File: src/rtl/if_stage_pkg.sv
// Shared definitions for the instruction-fetch stage: opcode field position,
// the NOP encoding used for IF/ID bubbles and the fetch FSM state encoding.
package if_stage_pkg;

    // Opcode field handed to the control decoder.
    localparam int OP_MSB = 31;
    localparam int OP_LSB = 26;

    // An all-zero word is a bubble as far as the decoder is concerned.
    localparam logic [31:0] NOP_INSTR = 32'h0000_0000;

    // Fetch FSM states.
    localparam logic [1:0] S_REQ  = 2'd0;  // presenting a request
    localparam logic [1:0] S_WAIT = 2'd1;  // one request outstanding
    localparam logic [1:0] S_HOLD = 2'd2;  // response parked in the skid buffer

    // Opcode field of an instruction word.
    function automatic logic [5:0] opcode_of(input logic [31:0] instr);
        return instr[OP_MSB:OP_LSB];
    endfunction

endpackage

File: src/rtl/if_id_reg.sv
// IF/ID pipeline register. Priority: reset, then flush (bubble), then a load
// that is not blocked by stall; otherwise the contents are held.
module if_id_reg
    import if_stage_pkg::*;
#(
    parameter int PC_WIDTH = 32
) (
    input  logic                clk,
    input  logic                reset,
    input  logic                flush,
    input  logic                stall,
    input  logic                load,
    input  logic [31:0]         load_instr,
    input  logic [PC_WIDTH-1:0] load_pc4,
    output logic                valid,
    output logic [31:0]         instr,
    output logic [PC_WIDTH-1:0] pc4
);

    logic                valid_q, valid_d;
    logic [31:0]         instr_q, instr_d;
    logic [PC_WIDTH-1:0] pc4_q, pc4_d;

    // Next-state selection: flush beats load, stall holds.
    always_comb begin
        valid_d = valid_q;
        instr_d = instr_q;
        pc4_d   = pc4_q;
        if (flush) begin
            valid_d = 1'b0;
            instr_d = NOP_INSTR;
        end else if (load && !stall) begin
            valid_d = 1'b1;
            instr_d = load_instr;
            pc4_d   = load_pc4;
        end
    end

    // Register update with synchronous reset to an empty, all-zero stage.
    always_ff @(posedge clk) begin
        if (reset) begin
            valid_q <= 1'b0;
            instr_q <= NOP_INSTR;
            pc4_q   <= '0;
        end else begin
            valid_q <= valid_d;
            instr_q <= instr_d;
            pc4_q   <= pc4_d;
        end
    end

    assign valid = valid_q;
    assign instr = instr_q;
    assign pc4   = pc4_q;

endmodule

File: src/rtl/if_stage.sv
// Instruction-fetch stage: PC, single-outstanding fetch FSM, skid buffer for
// responses that arrive during a stall, and the IF/ID register feeding the
// control decoder.
//
// Memory handshake: a request transfers on a rising edge where
// imem_req && imem_gnt; imem_addr is only meaningful while imem_req is high.
// Every transferred request is answered by exactly one imem_rvalid pulse in a
// later cycle, and imem_rvalid is accepted unconditionally (no back-pressure),
// which is why a stalled response is parked in the skid buffer.
module if_stage
    import if_stage_pkg::*;
#(
    parameter int                  PC_WIDTH = 32,
    parameter logic [PC_WIDTH-1:0] RESET_PC = '0
) (
    input  logic                clk,
    input  logic                reset,
    input  logic                stall,
    input  logic                flush,
    input  logic                branch_taken,
    input  logic [PC_WIDTH-1:0] branch_target,
    output logic                imem_req,
    output logic [PC_WIDTH-1:0] imem_addr,
    input  logic                imem_gnt,
    input  logic                imem_rvalid,
    input  logic [31:0]         imem_rdata,
    output logic                if_id_valid,
    output logic [31:0]         if_id_instr,
    output logic [PC_WIDTH-1:0] if_id_pc4,
    output logic [5:0]          op,
    output logic [1:0]          dbg_state
);

    localparam logic [PC_WIDTH-1:0] PC_STEP    = PC_WIDTH'(4);
    localparam logic [PC_WIDTH-1:0] ALIGN_MASK = ~PC_WIDTH'(3);

    logic [1:0]          state_q, state_d;
    logic [PC_WIDTH-1:0] pc_q, pc_d;
    logic [PC_WIDTH-1:0] pc_inflight_q, pc_inflight_d;
    logic                kill_q, kill_d;
    logic [31:0]         skid_q, skid_d;

    logic                id_load;
    logic [31:0]         id_load_instr;
    logic [PC_WIDTH-1:0] next_seq_pc;
    logic                reset_mid_wait;

    // Sequential successor of the instruction being fetched (wraps mod 2^W).
    assign next_seq_pc = pc_inflight_q + PC_STEP;

    // No request leaves the stage during a reset cycle.
    assign imem_req  = (state_q == S_REQ) && !reset;
    assign imem_addr = pc_q;
    assign dbg_state = state_q;

    // A reset while a response is still owed must swallow that response, so
    // the FSM restarts waiting for it with kill set. If it arrives in the
    // reset cycle itself it is already gone and a plain restart is safe.
    assign reset_mid_wait = (state_q == S_WAIT) && !imem_rvalid;

    // Fetch FSM, PC and skid buffer next-state logic.
    always_comb begin
        state_d       = state_q;
        pc_d          = pc_q;
        pc_inflight_d = pc_inflight_q;
        kill_d        = kill_q;
        skid_d        = skid_q;
        id_load       = 1'b0;
        id_load_instr = skid_q;

        case (state_q)
            S_REQ: begin
                if (imem_gnt) begin
                    pc_inflight_d = pc_q;
                    state_d       = S_WAIT;
                    // A redirect in the grant cycle makes this fetch stale.
                    kill_d        = branch_taken;
                end
            end
            S_WAIT: begin
                if (imem_rvalid) begin
                    state_d = S_REQ;
                    if (kill_q) begin
                        kill_d = 1'b0;
                    end else if (!branch_taken) begin
                        if (!stall) begin
                            id_load       = 1'b1;
                            id_load_instr = imem_rdata;
                            pc_d          = next_seq_pc;
                        end else begin
                            skid_d  = imem_rdata;
                            state_d = S_HOLD;
                        end
                    end
                end else if (branch_taken) begin
                    kill_d = 1'b1;
                end
            end
            S_HOLD: begin
                if (branch_taken) begin
                    state_d = S_REQ;
                end else if (!stall) begin
                    id_load = 1'b1;
                    pc_d    = next_seq_pc;
                    state_d = S_REQ;
                end
            end
            default: begin
                state_d = S_REQ;
            end
        endcase

        // Redirect overrides any sequential PC update.
        if (branch_taken) begin
            pc_d = branch_target & ALIGN_MASK;
        end
    end

    // State registers with synchronous reset.
    always_ff @(posedge clk) begin
        if (reset) begin
            pc_q          <= RESET_PC;
            pc_inflight_q <= RESET_PC;
            skid_q        <= NOP_INSTR;
            state_q       <= reset_mid_wait ? S_WAIT : S_REQ;
            kill_q        <= reset_mid_wait;
        end else begin
            pc_q          <= pc_d;
            pc_inflight_q <= pc_inflight_d;
            skid_q        <= skid_d;
            state_q       <= state_d;
            kill_q        <= kill_d;
        end
    end

    if_id_reg #(
        .PC_WIDTH (PC_WIDTH)
    ) u_if_id_reg (
        .clk        (clk),
        .reset      (reset),
        .flush      (flush || branch_taken),
        .stall      (stall),
        .load       (id_load),
        .load_instr (id_load_instr),
        .load_pc4   (next_seq_pc),
        .valid      (if_id_valid),
        .instr      (if_id_instr),
        .pc4        (if_id_pc4)
    );

    // Decoder opcode; reads 0 for a bubble because IF/ID then holds NOP.
    assign op = opcode_of(if_id_instr);

endmodule

File: config.mk
export PLATFORM = asap7
export DESIGN_NAME = if_stage
export DESIGN_NICKNAME = d
export VERILOG_FILES = /design/src/rtl/if_stage_pkg.sv /design/src/rtl/if_id_reg.sv /design/src/rtl/if_stage.sv
export SDC_FILE = /design/constraint.sdc
export NUM_CORES = 1
export LEC_CHECK = 0
export BUFFER_PORTS_ARGS = -buffer_cell BUFx4_ASAP7_75t_R
export CORE_MARGIN = 1.5
export CORE_UTILIZATION = 45
export CORNER = WC
export DETAILED_ROUTE_END_ITERATION = 8
export GPL_ROUTABILITY_DRIVEN = 0
export PLACE_DENSITY = 0.68
export SETUP_SLACK_MARGIN = 50.0
export SYNTH_ARGS = -nofsm -noshare
export SYNTH_HDL_FRONTEND = slang
export SYNTH_SLANG_ARGS = --single-unit
File: constraint.sdc
# times in ps, capacitances in fF
create_clock -name clk -period 630 [get_ports clk]
set_input_delay 63 -clock clk [delete_from_list [all_inputs] [get_ports clk]]
set_output_delay 63 -clock clk [all_outputs]
set_load 0.5 [all_outputs]
File: asap7_excerpts/config.mk
# From asap7/config.mk (excerpt)
# The design's config.mk overrides what is set with ?=.
export DONT_USE_CELLS          = *x1p*_ASAP7* *xp*_ASAP7*
export DONT_USE_CELLS          += SDF* ICG*
export MIN_ROUTING_LAYER       ?= M2
export MIN_CLK_ROUTING_LAYER   ?= M4
export MAX_ROUTING_LAYER       ?= M7
File: asap7_excerpts/tech.lef
# From asap7/lef/asap7_tech_1x_201209.lef (excerpt)
LAYER M1
  TYPE ROUTING ;
  DIRECTION VERTICAL ;
  PITCH 0.036 ;
  WIDTH 0.018 ;
END M1
LAYER M2
  TYPE ROUTING ;
  DIRECTION HORIZONTAL ;
  WIDTH 0.018 ;
  PITCH 0.045 0.036 ;
END M2
LAYER M3
  TYPE ROUTING ;
  DIRECTION VERTICAL ;
  PITCH 0.036 ;
  WIDTH 0.018 ;
END M3
LAYER M4
  TYPE ROUTING ;
  DIRECTION HORIZONTAL ;
  PITCH 0.048 ;
  WIDTH 0.024 ;
END M4
LAYER M5
  TYPE ROUTING ;
  DIRECTION VERTICAL ;
  PITCH 0.048 ;
  WIDTH 0.024 ;
END M5
LAYER M6
  TYPE ROUTING ;
  DIRECTION HORIZONTAL ;
  PITCH 0.064 ;
  WIDTH 0.032 ;
END M6
LAYER M7
  TYPE ROUTING ;
  DIRECTION VERTICAL ;
  PITCH 0.064 ;
  WIDTH 0.032 ;
  TYPE ROUTING ;
  DIRECTION VERTICAL ;
END M7
# From asap7/lef/asap7sc7p5t_28_R_1x_220121a.lef (excerpt)
SITE asap7sc7p5t
  CLASS CORE ;
  SIZE 0.054 BY 0.270 ;
END asap7sc7p5t
File: asap7_excerpts/setRC.tcl
# From asap7/setRC.tcl (excerpt)
# kohm/um and fF/um, for estimates until the routed wires are extracted.
set_layer_rc -layer M2 -resistance 4.62311E-02 -capacitance 1.84542E-01
set_layer_rc -layer M3 -resistance 3.63251E-02 -capacitance 1.53955E-01
set_layer_rc -layer M4 -resistance 2.03083E-02 -capacitance 1.89434E-01
set_layer_rc -layer M5 -resistance 1.93005E-02 -capacitance 1.71593E-01
set_layer_rc -layer M6 -resistance 1.18619E-02 -capacitance 1.76146E-01
set_layer_rc -layer M7 -resistance 1.25311E-02 -capacitance 1.47030E-01
set_wire_rc -signal -resistance 3.23151E-02 -capacitance 1.73323E-01
set_wire_rc -clock -resistance 5.13971E-02 -capacitance 1.44549E-01
File: asap7_excerpts/cells.lib
/* An excerpt, not the whole library; the values are those that the flow read. Cells: for some kinds
   of gate, the type with the most instances after synthesis of the first run. Some cells of the
   worst setup path after layout of the first run are included. Delay tables are given for some arcs
   of that path, cut to the rows and columns near its slews and loads. Of an arc's conditions, only
   those that set its delay on the path are kept. The other tables are samples, cut to their first
   index points. Units and nominal conditions, the same in each file, are given once. Other cells,
   attributes and tables are omitted. */
/* asap7/lib/NLDM/asap7sc7p5t_AO_RVT_SS_nldm_211120.lib.gz */
library (asap7sc7p5t_AO_RVT_SS_nldm_211120) {
  delay_model : table_lookup;
  capacitive_load_unit (1,ff);
  leakage_power_unit : "1pW";
  time_unit : "1ps";
  voltage_unit : "1V";
  nom_temperature : 100;
  nom_voltage : 0.63;
  operating_conditions (PVT_0P63V_100C) {
    process : 1;
    temperature : 100;
    voltage : 0.63;
  }
  lu_table_template (delay_template_7x7_x1) {
    variable_1 : input_net_transition;
    variable_2 : total_output_net_capacitance;
  }
  cell (AO221x1_ASAP7_75t_R) {
    area : 0.1458;
    pin (Y) {
      direction : output;
      function : "(A1 * A2) + (B1 * B2) + (C)";
      timing () {
        related_pin : "B1";
        timing_sense : positive_unate;
        timing_type : combinational;
        when : "(A1 * !A2 * B2 * !C)";
        cell_rise (delay_template_7x7_x1) {
          index_1 ("20, 40, 80");
          index_2 ("0.72, 1.44");
          values ( \
            "38.0224, 43.8871", \
            "44.6973, 50.5483", \
            "55.2437, 61.3015" \
          );
        }
      }
    }
    pin (A1) {
      direction : input;
      capacitance : 0.437155;
      rise_capacitance : 0.434319;
      fall_capacitance : 0.437155;
    }
    pin (A2) {
      direction : input;
      capacitance : 0.404668;
      rise_capacitance : 0.403759;
      fall_capacitance : 0.404668;
    }
    pin (B1) {
      direction : input;
      capacitance : 0.483656;
      rise_capacitance : 0.483545;
      fall_capacitance : 0.483656;
    }
    pin (B2) {
      direction : input;
      capacitance : 0.451061;
      rise_capacitance : 0.451061;
      fall_capacitance : 0.44697;
    }
    pin (C) {
      direction : input;
      capacitance : 0.447895;
      rise_capacitance : 0.443705;
      fall_capacitance : 0.447895;
    }
  }
}
/* asap7/lib/NLDM/asap7sc7p5t_INVBUF_RVT_SS_nldm_220122.lib.gz */
library (asap7sc7p5t_INVBUF_RVT_SS_nldm_211120) {
  lu_table_template (delay_template_7x7_x1) {
    variable_1 : input_net_transition;
    variable_2 : total_output_net_capacitance;
  }
  cell (BUFx2_ASAP7_75t_R) {
    area : 0.0729;
    leakage_power () {
      value : 1885.9;
    }
    pin (Y) {
      direction : output;
      function : "A";
      timing () {
        related_pin : "A";
        timing_sense : positive_unate;
        timing_type : combinational;
        cell_rise (delay_template_7x7_x1) {
          index_1 ("20, 40");
          index_2 ("11.52, 23.04");
          values ( \
            "63.53, 100.531", \
            "70.2806, 107.291" \
          );
        }
      }
    }
    pin (A) {
      direction : input;
      capacitance : 0.5065;
      rise_capacitance : 0.5065;
      fall_capacitance : 0.506375;
    }
  }
  cell (INVx1_ASAP7_75t_R) {
    area : 0.04374;
    leakage_power () {
      value : 707.158;
    }
    pin (Y) {
      direction : output;
      function : "!A";
    }
    pin (A) {
      direction : input;
      capacitance : 0.578766;
      rise_capacitance : 0.578766;
      fall_capacitance : 0.578112;
    }
  }
  cell (INVx2_ASAP7_75t_R) {
    area : 0.05832;
    pin (Y) {
      direction : output;
      function : "!A";
      timing () {
        related_pin : "A";
        timing_sense : negative_unate;
        timing_type : combinational;
        cell_fall (delay_template_7x7_x1) {
          index_1 ("80, 160");
          index_2 ("1.44, 2.88, 5.76, 11.52");
          values ( \
            "23.0666, 31.2309, 43.3065, 60.842", \
            "31.041, 42.288, 59.2652, 84.1483" \
          );
        }
      }
    }
    pin (A) {
      direction : input;
      capacitance : 1.10936;
      rise_capacitance : 1.10936;
      fall_capacitance : 1.10765;
    }
  }
}
/* asap7/lib/NLDM/asap7sc7p5t_SEQ_RVT_SS_nldm_220123.lib */
library (asap7sc7p5t_SEQ_RVT_SS_nldm_220123) {
  power_lut_template (passive_power_template_7x1) {
    variable_1 : input_transition_time;
  }
  cell (DFFHQNx1_ASAP7_75t_R) {
    area : 0.2916;
    leakage_power () {
      value : 3148.24;
    }
    pin (QN) {
      direction : output;
      function : "IQN";
    }
    pin (CLK) {
      direction : input;
      capacitance : 0.446638;
      rise_capacitance : 0.446567;
      fall_capacitance : 0.446638;
      internal_power () {
        when : "(!D * !QN)";
        fall_power (passive_power_template_7x1) {
          index_1 ("5, 10");
          values ( \
            "0.451302, 0.449199" \
          );
        }
      }
    }
    pin (D) {
      direction : input;
      capacitance : 0.524726;
      rise_capacitance : 0.524726;
      fall_capacitance : 0.518657;
    }
    ff (IQN,IQNN) {
      clocked_on : "CLK";
      next_state : "!D";
    }
  }
}
/* asap7/lib/NLDM/asap7sc7p5t_SIMPLE_RVT_SS_nldm_211120.lib.gz */
library (asap7sc7p5t_SIMPLE_RVT_SS_nldm_211120) {
  lu_table_template (delay_template_7x7_x1) {
    variable_1 : input_net_transition;
    variable_2 : total_output_net_capacitance;
  }
  cell (NAND2x1_ASAP7_75t_R) {
    area : 0.08748;
    leakage_power () {
      value : 1019.9;
    }
    pin (Y) {
      direction : output;
      function : "(!A) + (!B)";
      timing () {
        related_pin : "A";
        timing_sense : negative_unate;
        timing_type : combinational;
        cell_rise (delay_template_7x7_x1) {
          index_1 ("40, 80");
          index_2 ("5.76, 11.52");
          values ( \
            "60.3528, 97.3364", \
            "75.6876, 112.783" \
          );
        }
      }
    }
    pin (A) {
      direction : input;
      capacitance : 0.924899;
      rise_capacitance : 0.924899;
      fall_capacitance : 0.89242;
    }
    pin (B) {
      direction : input;
      capacitance : 0.924444;
      rise_capacitance : 0.924352;
      fall_capacitance : 0.924444;
    }
  }
}
==> Word-level counts from Yosys, hierarchy flattened <==
Index checks and enable logic that the tools add are counted.
W data, S select, Z words.
{ "totals": {"ff_bits": 164, "in_bits": 71, "elab_cells": 73} }
{ "classes": {"add_sub_neg": 1, "eq_ne": 10, "n_mux": 30, "n_bitwise": 3, "n_reduce_logical": 20} }
{ "op_table": {"columns": ["op", "n"], "rows": [
  ["$mux W32", 9],
  ["$pmux W32 S2", 1],
  ["$add A32 B3 Y32 const B", 1],
  ["$mux W2", 8],
  ["$ne A3 B3 Y1 const B", 4],
  ["$reduce_and A3 Y1", 4],
  ["$mux W1", 9],
  ["$ne A4 B4 Y1 const B", 2],
  ["$pmux W2 S3", 1],
  ["$reduce_bool A3 Y1", 2],
  ["$reduce_and A5 Y1", 1],
  ["$ne A2 B2 Y1 const B", 2],
  ["$pmux W1 S2", 2],
  ["$reduce_and A2 Y1", 2],
  ["$reduce_or A2 Y1", 2],
  ["$logic_and A1 B1 Y1", 3],
  ["$logic_not A1 Y1", 3],
  ["$not A1 Y1", 3],
  ["$eq A2 B1 Y1 const B", 1],
  ["$eq A2 B2 Y1 const B", 1],
  ["$logic_not A2 Y1", 1],
  ["$reduce_bool A2 Y1", 1],
  ["$logic_or A1 B1 Y1", 1]
]} }

==> Longest topological paths before layout <==
Gate-level depths: netlist of the first run.
{ "logic_depth": {"word_depth": 7, "mapped_depth": 9, "mapped_depth_nobuf": 5} }

==> By module <==
From an unflattened synthesis of the first run, not the netlist that was laid out.
{ "unflattened": {"cells_unflattened": 966, "hier_area_um2": 123.347} }
{ "modules_own_cells": {"columns": ["module", "n_inst", "cells_per_inst", "area_each_um2", "seq_area_each_um2"], "rows": [
  ["if_stage", 1, 644, 80.234, 28.868],
  ["if_id_reg", 1, 322, 43.113, 18.954]
]} }

==> Worst setup path after synthesis of the first run <==
OpenSTA, ideal clock, no wires.
{ "synth_timing": {"path_kind": "flip-flop to flip-flop", "from": "register pc_inflight_q[2]", "to": "register u_if_id_reg.pc4_q[16] (netlist: u_if_id_reg.pc4[16])", "setup_time_ps": 28.5, "arrival_ps": 454.5, "required_ps": 601.5, "setup_slack_ps": 147.0, "stages_incl_launch_ff": 8, "n_path_buf": 2, "synth_period_minus_slack_ps": 483.0, "cell_sequence": "DFFHQNx1 -> BUFx6f -> OR4x1 -> OR3x2 -> BUFx4f -> OR4x2 -> XOR2x2 -> AO22x2"} }
{ "synth_via": {"elab_chain_len": 1} }
{ "synth_lines": {"columns": ["element", "line_no", "rtl"], "rows": [
  ["from (decl)", "if_stage.sv:39", "logic [PC_WIDTH-1:0] pc_inflight_q, pc_inflight_d;"],
  ["from (signal assigned)", "if_stage.sv:129", "pc_inflight_q <= pc_inflight_d;"],
  ["$add A32 B3 Y32", "if_stage.sv:49", "assign next_seq_pc = pc_inflight_q + PC_STEP;"],
  ["to (signal assigned)", "if_id_reg.sv:48", "pc4_q <= pc4_d;"],
  ["to (decl)", "if_id_reg.sv:22", "logic [PC_WIDTH-1:0] pc4_q, pc4_d;"]
]} }
Every way passes these cells.
A chain may end at the register's enable or synchronous reset.

==> Worst setup path after layout of the first run <==
{ "layout_timing": {"from": "register state_q[0] (netlist: dbg_state[0])", "to": "register pc_q[18] (netlist: imem_addr[18])"} }
{ "layout_via": {"elab_chain_len": 3, "word_cells_on_any_way": 8, "classes_between": "eq/ne (4); mux (2); reduce/logical (2)"} }
{ "layout_lines": {"columns": ["element", "line_no", "rtl"], "rows": [
  ["from (decl)", "if_stage.sv:37", "logic [1:0] state_q, state_d;"],
  ["from (signal assigned)", "if_stage.sv:125", "state_q <= reset_mid_wait ? S_WAIT : S_REQ;"],
  ["from (signal assigned)", "if_stage.sv:131", "state_q <= state_d;"],
  ["$eq A2 B1 Y1 or $eq A2 B2 Y1 (tied branches)", "if_stage.sv:71", "case (state_q)"],
  ["$ne A3 B3 Y1 (no source line), or another cell as far along", null, null],
  ["$reduce_and A3 Y1 (no source line) or $mux W32 (tied branches)", null, null],
  ["to (signal assigned)", "if_stage.sv:128", "pc_q <= pc_d;"],
  ["to (decl)", "if_stage.sv:38", "logic [PC_WIDTH-1:0] pc_q, pc_d;"]
]} }
Several ways; a longest one is shown, not always the timed one.

==> Use of the excerpt's cells after synthesis of the first run <==
{ "synth_cells_by_type": {"columns": ["lib_cell", "n", "total_area_um2"], "rows": [
  ["BUFx2", 190, 13.851],
  ["DFFHQNx1", 164, 47.822],
  ["NAND2x1", 117, 10.235],
  ["INVx1", 115, 5.030],
  ["AO221x1", 3, 0.437],
  ["INVx2", 1, 0.058],
  ["other types (32)", 385, 42.049],
  ["all cells", 975, 119.483]
]} }

==> Worst setup path after layout of the first run, arc by arc <==
With extracted wires. A load is pins plus wire; the timer also models wire resistance, so a delay can differ from the table's value at that load.
{ "layout_launch": {"path_kind": "flip-flop to flip-flop", "launch_clk_at_ps": 125.7} }
{ "layout_arcs": {"columns": ["lib_cell", "arc", "edge_in_out", "wire_delay_in_ps", "input_transition_ps", "fanout", "load_cap_fF", "cell_delay_ps", "t_out_ps"], "rows": [
  ["DFFHQNx1", "CLK -> QN", "rise -> rise", 0.0, 26.4, 9, 6.94, 125.2, 250.9],
  ["INVx2", "A -> Y", "rise -> fall", 0.4, 116.8, 6, 3.70, 40.3, 291.5],
  ["NAND2x1", "A -> Y", "fall -> rise", 0.3, 46.1, 9, 6.38, 66.3, 358.1],
  ["AO21x1", "A1 -> Y", "rise -> rise", 0.4, 106.2, 2, 1.28, 46.2, 404.7],
  ["BUFx2", "A -> Y", "rise -> rise", 0.1, 26.9, 29, 21.18, 92.3, 497.1],
  ["AND3x1", "C -> Y", "rise -> rise", 6.4, 168.5, 5, 4.15, 82.7, 586.1],
  ["AO221x1", "B1 -> Y", "rise -> rise", 0.2, 71.6, 1, 0.61, 52.1, 638.4]
]} }
{ "layout_capture": {"arrival_ps": 638.4, "required_ps": 731.9, "setup_slack_ps": 93.5} }

==> flow_metrics.py, run 1 <==
metrics = {
    "detailed_routing": {
        "wl_per_cell_um": 2.29,
        "first_pass_iters": 4,
        "route.m3.wl_um": 1220,
        "viasPerCell": 7.35,
        "vias": 8478,
        "drt_iter0_markers": 209,
        "route.detailed.drc": 0,
        "wl_m4_um": 255,
        "wl_m2_um": 1070,
        "dr.max_layer_used": "M5",
        "drtAntennaViolNets": 0,
        "wl_um": 2640,
    },
    "clocking": {
        "h-tree-depth": 4,
        "cts.clk_slew.worst_paths_ps": 28,
        "numCtsBuffers": 17,
        "post-cts-setup-buffers": 0,
        "postCtsHoldBufs": 38,
        "cts_tree": "built",
        "cts.path.max_buffers": 2,
        "clock_sinks": 164,
        "clock_latency_ps": 127,
        "ctsResizeCount": 0,
        "cts_root_buffer": "BUFx4",
    },
    "sta": {
        "fin_crit_ps": 537,
        "fmax_mhz": 1860,
        "finClkSkew_ps": 9.28,
        "finalMaxSlewViolations": 0,
        "slew_headroom_pct": 18.2,
        "rsz0062_at_grt": "false",
        "tns_ps": 0,
        "setup_viol": 0,
        "finalCritPeriodShare_pct": 85.2,
        "hold_ws_ps": 6.11,
        "hold_violations": 0,
        "worstMarginPinSlew_ps": 262,
    },
    "critical_path": {
        "endpoint": "imem_addr[18]$_SDFFE_PP0P_",
        "critical_path_arrival_ps": 638,
        "critPathKind": "reg -> reg",
        "start_kind": "flop",
        "critPathLaunch": "dbg_state[0]$_DFFE_PP_",
        "rr_endpoint": "imem_addr[18]$_SDFFE_PP0P_",
        "path_max_fanout": 29,
        "r2r_cells": 6,
        "end_kind": "flop",
        "r2r_slack_ps": 93,
        "r2r-start": "dbg_state[0]$_DFFE_PP_",
        "cp.required_ps": 732,
    },
    "logic_synthesis": {
        "synth-main-ff-cell": "DFFHQNx1",
        "yosys_register_bits": 164,
        "synth_commonest_cells": "BUFx2, DFFHQNx1, NAND2x1",
        "synth_cell_types": 38,
        "synth_most_common_cell": "BUFx2",
        "yosysSeqAreaShare_pct": 40.0,
        "yosys_warnings": 1,
        "synthTopCellsByArea": "DFFHQNx1, BUFx2, NAND2x1",
        "synth.top_cell.area_share_pct": 40.0,
        "avgSynthCellArea_sq_um": 0.123,
        "synth_area_sq_um": 119,
        "synth_cells": 975,
        "syn_nets": 1046,
        "synthArstFlopShare_pct": 0,
        "synth_area_leader_cell": "DFFHQNx1",
    },
    "global_route": {
        "grt_overflow": 0,
        "grt_util_all_layers_pct": 8.41,
        "first_global_vias": 7687,
        "grt_start_max_net_pins": 79,
        "grt_pass1_wl_um": 4010,
    },
    "min_path": {
        "hold_path_class": "in -> reg",
    },
    "layout": {
        "fill_cells": 1349,
        "multiInputGateArea_sq_um": 51.6,
        "final_layout_size_suffix_gt1_share_pct": 39.2,
        "final_nets": 1094,
        "regArea_sq_um": 47.8,
        "diodes": 0,
        "area_growth_pct": 14.9,
        "fin_cells": 1154,
    },
    "pwr": {
        "combPwrFrac_pct": 12.7,
        "ir_worst_vdd_mv": 1.90,
        "p_int_mw": 0.398,
        "p_per_area_nw_per_um2": 4050,
        "leakagePower_nw": 1910,
        "switchingPower_mw": 0.156,
        "p_seq_share_pct": 47.8,
        "pwr-share-clk_pct": 39.5,
        "p_sw_share_pct": 28.1,
    },
    "placement": {
        "dp.final_hpwl_um": 1770,
        "io_buffer_count": 174,
        "dp_cells": 1080,
    },
    "floorplanning": {
        "initial_core_util_pct": 46.1,
        "dieWidth_um": 19.3,
        "coreArea_sq_um": 259,
        "die-area_sq_um": 372,
        "rows": 59,
        "io_pins": 177,
        "chipHeight_um": 19.3,
    },
    "run": {
        "maxCapViolations": 0,
    },
    "status": {
        "run_status": "finished, final reports clean",
    },
}
## worst min-delay path by stage
stage | startpoint | endpoint | slack, ps | cells after the start
final | branch_target[19] | imem_addr[19]$_SDFFE_PP0P_ | 6 | 3
after global routing | branch_target[30] | imem_addr[30]$_SDFFE_PP0P_ | 0.4 | 3
after CTS | branch_target[14] | imem_addr[14]$_SDFFE_PP0P_ | 2 | 4
after detailed placement | imem_addr[4]$_SDFFE_PP0P_ | imem_addr[4]$_SDFFE_PP0P_ | 88 | 1
after global placement | imem_addr[4]$_SDFFE_PP0P_ | imem_addr[4]$_SDFFE_PP0P_ | 86 | 1
after floorplan | branch_target[14] | imem_addr[14]$_SDFFE_PP0P_ | 73 | 2
## state kept, by name (all words and copies together) (netlist names)
name,cells
imem_addr,32
u_if_id_reg.pc4,32
u_if_id_reg.instr,32
pc_inflight_q,32
kill_q,1
dbg_state,2
skid_q,32
u_if_id_reg.valid,1
## power by group through the flow
stage | sequential (mW) | clock [mW] | combinational, mW
2_1_floorplan | 0.272 | 0 | 0.0550
3_3_place_gp | 0.274 | 0 | 0.0670
3_5_place_dp | 0.274 | 0 | 0.0673
4_1_cts | 0.266 | 0.221 | 0.0708
5_1_grt | 0.266 | 0.229 | 0.0746
6_report | 0.266 | 0.220 | 0.0709
## stage by stage
step / power, mW / area (sq um) / util, % / worst slack (ps)
after floorplan: 0.327 / 119 / - / 147
after global placement: 0.341 / 127 / 49.1 / 102
after detailed placement: 0.342 / 127 / 49.1 / 96.6
after CTS: 0.558 / 137 / 52.9 / 94.7
after global routing: 0.570 / 137 / 53.0 / 64.6
final: 0.556 / 137 / 53.0 / 93.5
## area by class of cell
| type | instances | share of cell area (%) |
|---|---|---|
| inverter | 116 | 3.73 |
| timing repair buffer | 230 | 16.1 |
| clock buffer | 17 | 2.45 |
| tap | 118 | 2.51 |
| sequential | 164 | 34.8 |
| clock inverter | 15 | 2.79 |
| multi-input combinational | 494 | 37.6 |
## layer usage
layer | GRT usage, % | vias to the layer above
M7 | 0 | -
M6 | 0 | 0
M5 | 2.30 | 0
M4 | 2.80 | 101
M3 | 16.3 | 494
M2 | 19.7 | 4614
M1 | - | 3269
## critical path, stage by stage (launching register included)
cell      delay [ps]
DFFHQNx1         125
INVx2             40
NAND2x1           66
AO21x1            46
BUFx2             92
AND3x1            83
AO221x1           52
## kinds of logic (layout without fill, tap and decap cells)
group                  count (synthesis)  in the layout  share of synthesized area [%]
flip-flops                           164            164                           40.0
AND/OR/NAND/NOR                      267            267                           20.0
buffers and inverters                317            378                           16.8
AO/OA/AOI/OAI                        214            214                           21.4
XOR/XNOR                              13             13                           1.76
## cell usage in the layout (no fill, tap or decap), drive strengths merged
| cell | instances |
|---|---|
| AND2 | 14 |
| INV | 121 |
| AOI22 | 3 |
| NOR2 | 38 |
| AOI21 | 6 |
| NAND2 | 117 |
| DFFHQN | 164 |
| AO21 | 11 |
| AOI211 | 2 |
| OR3 | 58 |
| AO31 | 1 |
| AO22 | 32 |
| XNOR2 | 4 |
| AO221 | 3 |
| OA211 | 82 |
| AOI221 | 1 |
| OR4 | 10 |
| AND4 | 2 |
| AND3 | 13 |
| OR5 | 1 |
| BUF | 247 |
| AO32 | 53 |
| CKINVDC | 10 |
| NOR3 | 3 |
| OAI21 | 6 |
| XOR2 | 9 |
| AND5 | 2 |
| OA31 | 1 |
| OA21 | 13 |
| OR2 | 9 |
Power figures use the tool's default switching activity.
==> inputs of run 2 (changes only) <==
SETUP_SLACK_MARGIN = 30.0   (was 50.0)
clock period = 570 ps   (was 630 ps; I/O delays follow)
==> flow_metrics.py, run 2 (synthesis results as in run 1) <==
metrics = {
    "pwr": {
        "switchingPower_mw": 0.166,
        "ir_worst_vdd_mv": 2.61,
        "p_sw_share_pct": 25.5,
        "pwr-share-clk_pct": 42.6,
        "combPwrFrac_pct": 12.5,
        "p_int_mw": 0.483,
        "leakagePower_nw": 1960,
        "p_seq_share_pct": 45.0,
        "p_per_area_nw_per_um2": 4670,
    },
    "global_route": {
        "grt_pass1_wl_um": 4000,
        "grt_start_max_net_pins": 65,
        "first_global_vias": 7736,
        "grt_util_all_layers_pct": 8.35,
        "grt_overflow": 0,
    },
    "sta": {
        "fmax_mhz": 1990,
        "slew_headroom_pct": 21.2,
        "finalCritPeriodShare_pct": 88.3,
        "rsz0062_at_grt": "false",
        "worstMarginPinSlew_ps": 252,
        "fin_crit_ps": 504,
        "setup_viol": 0,
        "tns_ps": 0,
        "finalMaxSlewViolations": 0,
        "finClkSkew_ps": 10.0,
        "hold_violations": 0,
    },
    "floorplanning": {
        "initial_core_util_pct": 46.1,
        "rows": 59,
        "io_pins": 177,
        "coreArea_sq_um": 259,
        "chipHeight_um": 19.3,
        "dieWidth_um": 19.3,
        "die-area_sq_um": 372,
    },
    "clocking": {
        "numCtsBuffers": 17,
        "h-tree-depth": 4,
        "post-cts-setup-buffers": 0,
        "cts.clk_slew.worst_paths_ps": 26,
        "cts_tree": "built",
        "clock_sinks": 164,
        "cts.path.max_buffers": 2,
        "cts_root_buffer": "BUFx4",
        "clock_latency_ps": 126,
    },
    "detailed_routing": {
        "drt_iter0_markers": 199,
        "wl_um": 2640,
        "route.detailed.drc": 0,
        "wl_per_cell_um": 2.24,
        "drtAntennaViolNets": 0,
        "viasPerCell": 7.20,
        "vias": 8459,
        "first_pass_iters": 4,
    },
    "critical_path": {
        "start_kind": "flop",
        "slowest_stage": "DFFHQNx1",
        "path_cells": "OR4x1 -> OR3x2 -> OR3x1 -> OR3x1 -> AO32x1",
        "r2r_cells": 5,
        "critical_path_arrival_ps": 619,
        "r2r-start": "pc_inflight_q[3]$_SDFFE_PP0P_",
        "end_kind": "flop",
        "path_max_fanout": 14,
        "rr_endpoint": "u_if_id_reg.pc4[30]$_SDFFE_PP0P_",
        "critPathLaunch": "pc_inflight_q[3]$_SDFFE_PP0P_",
        "r2r_slack_ps": 66,
        "max_stage_delay_ps": 105,
        "path_delay_family": "simple AND/OR/NAND/NOR gates",
        "cp_num_buf_inv": 0,
        "cp.required_ps": 685,
        "critPathKind": "reg -> reg",
        "critPathMostFrequentCell": "OR3x1",
    },
    "min_path": {
        "hold_path_class": "in -> reg",
        "hp-start": "flush",
        "min_path_cells": 3,
        "min_to": "u_if_id_reg.valid$_SDFFE_PP0P_",
    },
    "layout": {
        "area_growth_pct": 16.7,
        "final_layout_size_suffix_gt1_share_pct": 40.4,
        "most-common-layout-cells": "BUFx4, DFFHQNx1, NAND2x1",
        "fill_cells": 1331,
        "multiInputGateArea_sq_um": 51.6,
        "diodes": 0,
        "regArea_sq_um": 47.8,
        "final_nets": 1115,
        "fin_cells": 1175,
        "layout_commonest_cell": "BUFx4",
    },
    "placement": {
        "dp_cells": 1084,
        "dp.final_hpwl_um": 1790,
        "io_buffer_count": 174,
    },
    "run": {
        "maxCapViolations": 0,
    },
    "status": {
        "run_status": "finished, final reports clean",
    },
}
## run 2: final cells by class
type                       instances  share of cell area, %
tap                              118                   2.47
sequential                       164                   34.3
multi-input combinational        494                   37.0
timing repair buffer             251                   17.0
inverter                         116                   3.67
clock inverter                    11                   1.99
clock buffer                      21                   3.50
## run 2: metal layers
metal | vias up | global-route usage (%) | wire length (um) | part of all wire (%)
M3 | 533 | 16.3 | 1220 | 46
M2 | 4517 | 19.5 | 1070 | 41
M4 | 98 | 3.04 | 263 | 10
M7 | - | 0 | 0 | 0
M5 | 0 | 2.00 | 80 | 3.0
M6 | 0 | 0 | 0 | 0
M1 | 3311 | - | - | -
## run 2: how the worst max path moves through the flow
stage | endpoint | depth (start not counted) | slack (ps)
finish | u_if_id_reg.pc4[30]$_SDFFE_PP0P_ | 5 | 66
detailed placement | u_if_id_reg.pc4[30]$_SDFFE_PP0P_ | 5 | 79
floorplan | u_if_id_reg.pc4[16]$_SDFFE_PP0P_ | 7 | 87
CTS | imem_addr[31]$_SDFFE_PP0P_ | 5 | 70
global placement | u_if_id_reg.pc4[30]$_SDFFE_PP0P_ | 5 | 82
global route | u_if_id_reg.pc4[30]$_SDFFE_PP0P_ | 5 | 55
## run 2: what timing repair did
action | CTS | global route
hold endpoints to repair | 42 | 14
resized for setup | 0 | 0
hold buffers | 45 | 14
## run 2: tightest hold or removal path, stage by stage
cell and delay [ps]:
BUFx4 28, INVx1 13, OA211x2 53
## run 2: metrics by stage
step / hold WS, ps / setup slack [ps] / util [%] / instance area (sq um) / power (mW)
4_1_cts: 0.0565 / 69.7 / 53.4 / 138 / 0.653
6_report: 6.03 / 66.4 / 53.8 / 139 / 0.651
3_3_place_gp: 85.9 / 81.7 / 49.2 / 127 / 0.378
2_1_floorplan: 66.6 / 87.0 / - / 119 / 0.362
5_1_grt: 0.783 / 54.9 / 53.8 / 139 / 0.668
3_5_place_dp: 85.1 / 79.2 / 49.2 / 127 / 0.378
## run 2: power by group through the flow
stage / registers [mW] / clock network [mW] / logic (mW)
after global placement: 0.302 / 0 / 0.0755
after detailed placement: 0.302 / 0 / 0.0757
after floorplan: 0.301 / 0 / 0.0607
final: 0.293 / 0.277 / 0.0812
after global routing: 0.293 / 0.289 / 0.0857
after CTS: 0.293 / 0.280 / 0.0803
